$ cat src/rtl/counter_timer_if.sv
// Signal bundle between the interval timer, its host (config, control, interrupt)
// and the attached up-counter (d/load/enable out, q back in).
interface counter_timer_if #(
    parameter int WIDTH  = 4,
    parameter int MISS_W = 4
);
    logic              cfg_valid;
    logic [WIDTH-1:0]  cfg_period;
    logic              cfg_oneshot;
    logic              cfg_ready;
    logic              start;
    logic              stop;
    logic              irq_ack;
    logic [WIDTH-1:0]  cnt_q;
    logic [WIDTH-1:0]  cnt_d;
    logic              cnt_load;
    logic              cnt_enable;
    logic              running;
    logic              irq;
    logic [MISS_W-1:0] missed;

    modport master (
        output cfg_valid, cfg_period, cfg_oneshot, start, stop, irq_ack, cnt_q,
        input  cfg_ready, cnt_d, cnt_load, cnt_enable, running, irq, missed
    );

    modport slave (
        input  cfg_valid, cfg_period, cfg_oneshot, start, stop, irq_ack, cnt_q,
        output cfg_ready, cnt_d, cnt_load, cnt_enable, running, irq, missed
    );
endinterface

$ cat src/rtl/counter_timer.sv
// Periodic / one-shot interval timer that steers an external counter and raises a
// sticky interrupt (with a saturating missed-tick count) when the counter hits the period.
module counter_timer #(
    parameter int MAX       = 16,
    parameter int WIDTH     = $clog2(MAX),
    parameter int CNT_DELAY = 0,
    parameter int MISS_W    = 4
) (
    input logic              i_clk,
    input logic              i_rst,
    counter_timer_if.slave   io_bus
);

    typedef enum logic [1:0] {
        S_IDLE,
        S_GUARD,
        S_RUN,
        S_DONE
    } state_t;

    localparam int                GW         = (CNT_DELAY > 1) ? $clog2(CNT_DELAY) : 1;
    localparam logic [GW-1:0]     GUARD_INIT = (CNT_DELAY > 0) ? GW'(CNT_DELAY - 1) : '0;
    localparam logic [WIDTH-1:0]  PERIOD_RST = WIDTH'(MAX - 1);
    localparam logic [MISS_W-1:0] MISS_SAT   = '1;

    state_t            r_state;
    logic [GW-1:0]     r_guard_cnt;
    logic [WIDTH-1:0]  r_period;
    logic              r_oneshot;
    logic              r_pend_valid;
    logic [WIDTH-1:0]  r_pend_period;
    logic              r_pend_oneshot;
    logic              r_irq;
    logic [MISS_W-1:0] r_missed;

    logic              w_timing;
    logic              w_tick;
    logic              w_load;
    logic              w_enable;
    logic [WIDTH-1:0]  w_load_period;
    logic              w_load_oneshot;

    // GUARD covers the counter's q latency, so q is only trusted in RUN.
    assign w_timing = (r_state == S_RUN) || (r_state == S_GUARD);
    assign w_tick   = !i_rst && !io_bus.stop && (r_state == S_RUN) &&
                      (io_bus.cnt_q == r_period);
    assign w_load   = !i_rst && !io_bus.stop &&
                      (io_bus.start || (w_tick && !r_oneshot));
    assign w_enable = !i_rst && !io_bus.stop && !io_bus.start && !w_tick &&
                      (r_state == S_RUN);

    // A write arriving in the same cycle as a reload is the newest and wins over the pending one.
    assign w_load_period  = io_bus.cfg_valid ? io_bus.cfg_period
                          : (r_pend_valid ? r_pend_period : r_period);
    assign w_load_oneshot = io_bus.cfg_valid ? io_bus.cfg_oneshot
                          : (r_pend_valid ? r_pend_oneshot : r_oneshot);

    always_ff @(posedge i_clk) begin
        if (i_rst) begin
            r_state        <= S_IDLE;
            r_guard_cnt    <= '0;
            r_period       <= PERIOD_RST;
            r_oneshot      <= 1'b0;
            r_pend_valid   <= 1'b0;
            r_pend_period  <= PERIOD_RST;
            r_pend_oneshot <= 1'b0;
            r_irq          <= 1'b0;
            r_missed       <= '0;
        end else begin
            if (w_tick) begin
                r_irq <= 1'b1;
                if (io_bus.irq_ack) begin
                    r_missed <= '0;
                end else if (r_irq && (r_missed != MISS_SAT)) begin
                    r_missed <= r_missed + 1'b1;
                end
            end else if (io_bus.irq_ack) begin
                r_irq    <= 1'b0;
                r_missed <= '0;
            end

            if (w_load) begin
                r_period     <= w_load_period;
                r_oneshot    <= w_load_oneshot;
                r_pend_valid <= 1'b0;
            end else if (io_bus.cfg_valid) begin
                if (w_timing) begin
                    r_pend_valid   <= 1'b1;
                    r_pend_period  <= io_bus.cfg_period;
                    r_pend_oneshot <= io_bus.cfg_oneshot;
                end else begin
                    r_period     <= io_bus.cfg_period;
                    r_oneshot    <= io_bus.cfg_oneshot;
                    r_pend_valid <= 1'b0;
                end
            end

            if (io_bus.stop) begin
                r_state <= S_IDLE;
            end else if (w_load) begin
                r_state     <= (CNT_DELAY == 0) ? S_RUN : S_GUARD;
                r_guard_cnt <= GUARD_INIT;
            end else begin
                unique case (r_state)
                    S_GUARD: begin
                        if (r_guard_cnt == '0) begin
                            r_state <= S_RUN;
                        end else begin
                            r_guard_cnt <= r_guard_cnt - 1'b1;
                        end
                    end
                    S_RUN: begin
                        if (w_tick) begin
                            r_state <= S_DONE;
                        end
                    end
                    default: begin
                        r_state <= r_state;
                    end
                endcase
            end
        end
    end

    assign io_bus.cfg_ready  = 1'b1;
    assign io_bus.cnt_d      = '0;
    assign io_bus.cnt_load   = w_load;
    assign io_bus.cnt_enable = w_enable;
    assign io_bus.running    = w_timing;
    assign io_bus.irq        = r_irq;
    assign io_bus.missed     = r_missed;

endmodule

$ cat src/flat_wrapper.sv
// flat-port wrapper written by rule: the top's interface ports become plain ports
module counter_timer_flat 
#(
    parameter int MAX       = 16,
    parameter int WIDTH     = $clog2(MAX),
    parameter int CNT_DELAY = 0,
    parameter int MISS_W    = 4
)
  (i_clk, i_rst, io_bus_cfg_valid, io_bus_cfg_period, io_bus_cfg_oneshot, io_bus_start, io_bus_stop, io_bus_irq_ack, io_bus_cnt_q, io_bus_cfg_ready, io_bus_cnt_d, io_bus_cnt_load, io_bus_cnt_enable, io_bus_running, io_bus_irq, io_bus_missed);
  counter_timer_if #(.WIDTH(WIDTH), .MISS_W(MISS_W)) io_bus_i ();
  input logic i_clk;
  input logic i_rst;
  input wire logic [$bits(io_bus_i.cfg_valid)-1:0] io_bus_cfg_valid;
  input wire logic [$bits(io_bus_i.cfg_period)-1:0] io_bus_cfg_period;
  input wire logic [$bits(io_bus_i.cfg_oneshot)-1:0] io_bus_cfg_oneshot;
  input wire logic [$bits(io_bus_i.start)-1:0] io_bus_start;
  input wire logic [$bits(io_bus_i.stop)-1:0] io_bus_stop;
  input wire logic [$bits(io_bus_i.irq_ack)-1:0] io_bus_irq_ack;
  input wire logic [$bits(io_bus_i.cnt_q)-1:0] io_bus_cnt_q;
  output wire logic [$bits(io_bus_i.cfg_ready)-1:0] io_bus_cfg_ready;
  output wire logic [$bits(io_bus_i.cnt_d)-1:0] io_bus_cnt_d;
  output wire logic [$bits(io_bus_i.cnt_load)-1:0] io_bus_cnt_load;
  output wire logic [$bits(io_bus_i.cnt_enable)-1:0] io_bus_cnt_enable;
  output wire logic [$bits(io_bus_i.running)-1:0] io_bus_running;
  output wire logic [$bits(io_bus_i.irq)-1:0] io_bus_irq;
  output wire logic [$bits(io_bus_i.missed)-1:0] io_bus_missed;
  assign io_bus_i.cfg_valid = io_bus_cfg_valid;
  assign io_bus_i.cfg_period = io_bus_cfg_period;
  assign io_bus_i.cfg_oneshot = io_bus_cfg_oneshot;
  assign io_bus_i.start = io_bus_start;
  assign io_bus_i.stop = io_bus_stop;
  assign io_bus_i.irq_ack = io_bus_irq_ack;
  assign io_bus_i.cnt_q = io_bus_cnt_q;
  assign io_bus_cfg_ready = io_bus_i.cfg_ready;
  assign io_bus_cnt_d = io_bus_i.cnt_d;
  assign io_bus_cnt_load = io_bus_i.cnt_load;
  assign io_bus_cnt_enable = io_bus_i.cnt_enable;
  assign io_bus_running = io_bus_i.running;
  assign io_bus_irq = io_bus_i.irq;
  assign io_bus_missed = io_bus_i.missed;
  counter_timer #(.MAX(MAX), .WIDTH(WIDTH), .CNT_DELAY(CNT_DELAY), .MISS_W(MISS_W)) u_core (.i_clk(i_clk), .i_rst(i_rst), .io_bus(io_bus_i));
endmodule
$ cat config.mk
export PLATFORM = asap7
export DESIGN_NAME = counter_timer_flat
export DESIGN_NICKNAME = d
export VERILOG_FILES = /design/src/rtl/counter_timer_if.sv /design/src/rtl/counter_timer.sv /design/src/flat_wrapper.sv
export SDC_FILE = /design/constraint.sdc
export NUM_CORES = 1
export LEC_CHECK = 0
export ABC_AREA = 1
export BUFFER_PORTS_ARGS = -buffer_cell BUFx2_ASAP7_75t_R
export CAP_MARGIN = 20
export CORE_MARGIN = 1.5
export CORE_UTILIZATION = 27
export CORNER = TC
export CTS_CLUSTER_DIAMETER = 25
export DETAILED_ROUTE_END_ITERATION = 8
export PLACE_DENSITY = 0.45
export SLEW_MARGIN = 20
export SYNTH_ARGS = -nofsm -noshare
export SYNTH_HDL_FRONTEND = slang
export SYNTH_SLANG_ARGS = --single-unit
$ cat constraint.sdc
# times in ps, capacitances in fF
create_clock -name i_clk -period 380 [get_ports i_clk]
set_input_delay 0 -clock i_clk [delete_from_list [all_inputs] [get_ports i_clk]]
set_output_delay 0 -clock i_clk [all_outputs]
set_load 1 [all_outputs]
==> flow_summary_export.csv <==
group,metric,value,unit
die,rows,29,
clock_tree,clock_latency,46,ps
job,drv_cap,0,
synth,synth_top_area_frac,0.2983,
synth,synth_cells,139,
power_and_ir_drop,ir_drop,1405,uV
sta,min_period_over_period,0.8101,
place,preCtsSetupSlack,86.67,ps
sta,worst_slew_pin_slew,80.42,ps
worst_setup_path,reg2reg_slack,72,ps
synth,synth_commonest_cells,"25 x INVx1, 18 x DFFHQNx1, 17 x OAI21x1",
synth,ys_warn_count,1,
routing,vias_per_cell,4.988,
synth,synth_ff_type,"DFFHQNx1",
routing,drt_iter0_drc,13,
synth,synth.top_cells.by_area,"DFFHQNx1 30%, OAI21x1 11%, AOI21x1 9.9%, NAND2x2 9.1%, INVx1 6.2%",
die,dieArea,122.6,um^2
clock_tree,ctsHtreeMaxLevel,1,
place,gp_congestion,0.4769,
worst_setup_path,required,416,ps
global_route,overflow,0,
sta,min_period,307.8,ps
worst_setup_path,crit_path_max_fanout,6,
place,dp_cells,216,
place,dp_hpwl,278.8,um
synth,yosysMostFrequentCell,"INVx1",
cells_and_area,final_layout_size_suffix_gt1_frac,0.4208,
cells_and_area,nFillCells,323,
power_and_ir_drop,p_leak,17.52,nW
global_route,grt_max_degree,13,
worst_setup_path,reg2regPathDepth,11,
sta,skew,3.160,ps
routing,wl_m4,27,um
die,io_pins,28,
place,placed_cell_area,20.56,um^2
routing,post_drt_wl_per_cell,1.315,um
clock_tree,clkSinkCount,18,
hold_path,whs_endpoint,"u_core.r_state[1]",
routing,totalWireLength,317,um
worst_setup_path,r2r-start,"u_core.r_state[1]",
cells_and_area,antenna_cells,0,
status,outcome,"finished, final reports clean",
sta,maxSlewHeadroom,0.7487,
clock_tree,clock_path_buffers,2,
synth,netlist_area,17.60,um^2
die,die_x,11.07,um
sta,slew_violations,0,
worst_setup_path,endpoint_kind,"register",
place,io_buffers,22,
synth,yosysUniqueCellTypes,29,
cells_and_area,design_area,22.42,um^2
synth,async_flop_share,0,
power_and_ir_drop,p_total,0.1261,mW
sta,fmax,3.248,GHz
die,die_h,11.07,um
die,start_util,0.2793,
worst_setup_path,arrival,344,ps
cells_and_area,nets,199,
routing,ant_nets,0,
power_and_ir_drop,power.density,5622,mW/mm^2
sta,layout_setup_ws,72.16,ps
sta,setup_viol,0,
routing,drt_first_pass_iters,2,
clock_tree,cts_tree,"done",
global_route,grt_pass1_wl,546,um
clock_tree,cts-root-buf,"BUFx2",
worst_setup_path,r2r_end,"u_core.r_pend_period[3]",
sta,rsz0062_at_grt,"no",
hold_path,hp-class,"in2reg",
routing,routed-via-count,1202,
clock_tree,cts_hold_buf,21,
routing,wl_m2,122,um
sta,finalHoldViolations,0,
clock_tree,cts_setup_buffers,0,
clock_tree,cts_buffers,3,
synth,yosysTopAreaCell,"DFFHQNx1",
synth,ys_ff_latch,18,
global_route,grtUsageTotal,0.03436,
cells_and_area,final_cells,241,
clock_tree,path_clk_slew,33,ps
synth,syn_avg_cell_area,0.1266,um^2
cells_and_area,syn2layout_area_growth,27.42,%
sta,setup_tns,0,ps
global_route,grt_pass1_vias,1238,
worst_setup_path,crit_type,"reg2reg",
clock_tree,post_cts_resized,0,
hold_path,hold_depth,4,
hold_path,worstHoldStart,"io_bus_stop",
die,core_area,63.00,um^2
worst_setup_path,cp-start-kind,"register",
routing,drc,0,
synth,seq_area_frac_synth,0.2983,
routing,m3_length,155,um
## metal layers
metal  vias up  share of wire  global-route usage
M7           -              0                   0
M6           0              0                   0
M2         620           0.38             0.07230
M4          13          0.085             0.01404
M5           0          0.041             0.01518
M1         511              -                   -
M3          58           0.49             0.06612
## worst max-delay path by stage
stage / cells after the start / startpoint / endpoint
detailed placement: 10 / u_core.r_state[1] / u_core.r_pend_period[1]
finish: 11 / u_core.r_state[1] / u_core.r_pend_period[3]
global route: 11 / u_core.r_state[1] / u_core.r_pend_period[3]
CTS: 11 / u_core.r_state[1] / u_core.r_pend_period[1]
floorplan: 10 / u_core.r_state[1] / u_core.r_pend_period[0]
global placement: 10 / u_core.r_state[1] / u_core.r_pend_period[2]
## per-stage QoR
stage / hold WS, ps / util
after detailed placement: 25.57 / 0.3263
final: 1.894 / 0.3559
after CTS: 1.142 / 0.3559
after global routing: 1.313 / 0.3559
after global placement: 26.14 / 0.3263
after floorplan: 2.374 / -
## state kept, by name, summed over array words and instances (netlist names)
signal,flops
u_core.io_bus.missed,4
u_core.r_state,2
u_core.r_pend_period,4
u_core.r_pend_oneshot,1
u_core.r_oneshot,1
u_core.r_pend_valid,1
u_core.r_period,4
u_core.io_bus.irq,1
## layout make-up
| cell class | instances | area (um^2) | share of cell area |
|---|---|---|---|
| sequential | 18 | 5.249 | 0.2341 |
| inverter | 27 | 1.283 | 0.05722 |
| multi-input combinational | 86 | 10.51 | 0.4688 |
| clock buffer | 4 | 0.3353 | 0.01495 |
| timing repair buffer | 43 | 3.135 | 0.1398 |
| tie | 5 | 0.2187 | 0.009753 |
| tap | 58 | 1.691 | 0.07542 |
## cells in the final DEF (no fill, tap or decap), drive strengths merged
cell type | Yosys | final
OAI21 | 17 | 17
AND2 | 3 | 3
AND3 | 6 | 6
OA211 | 1 | 1
OR5 | 1 | 1
TIEHI | 1 | 1
AO21 | 1 | 1
AND4 | 2 | 2
NOR2 | 8 | 8
XNOR2 | 5 | 5
DFFHQN | 18 | 18
BUF | 6 | 47
TIELO | 1 | 4
AOI21 | 15 | 15
NAND3 | 3 | 3
XOR2 | 4 | 4
NAND2 | 16 | 16
INV | 27 | 27
OA21 | 2 | 2
OR2 | 1 | 1
OR3 | 1 | 1
## where the power goes
part / switching (mW) / internal [mW]
clock network: 0.0184 / 0.0130
registers: 0.00236 / 0.0587
logic: 0.0186 / 0.0151
total: 0.0393 / 0.0868
## critical path: stages, from the launching register on
cell and delay, ps:
DFFHQNx1 78, INVx3 14, NAND2x2 13, NOR2x2 19, NAND3x2 28, OAI21x1 20
NAND2x2 26, NAND2x2 17, NOR2x2 28, AOI21x1 14, BUFx2 26, NAND2x2 9
## logic make-up after synthesis
kind of cell | after synthesis | synth area share
buf+inv | 33 | 0.09942
compound gates | 36 | 0.2353
simple gates | 41 | 0.2767
xor+xnor | 9 | 0.08534
other cells | 2 | 0.004971
flops | 18 | 0.2983
(Power assumes the default switching activity.)
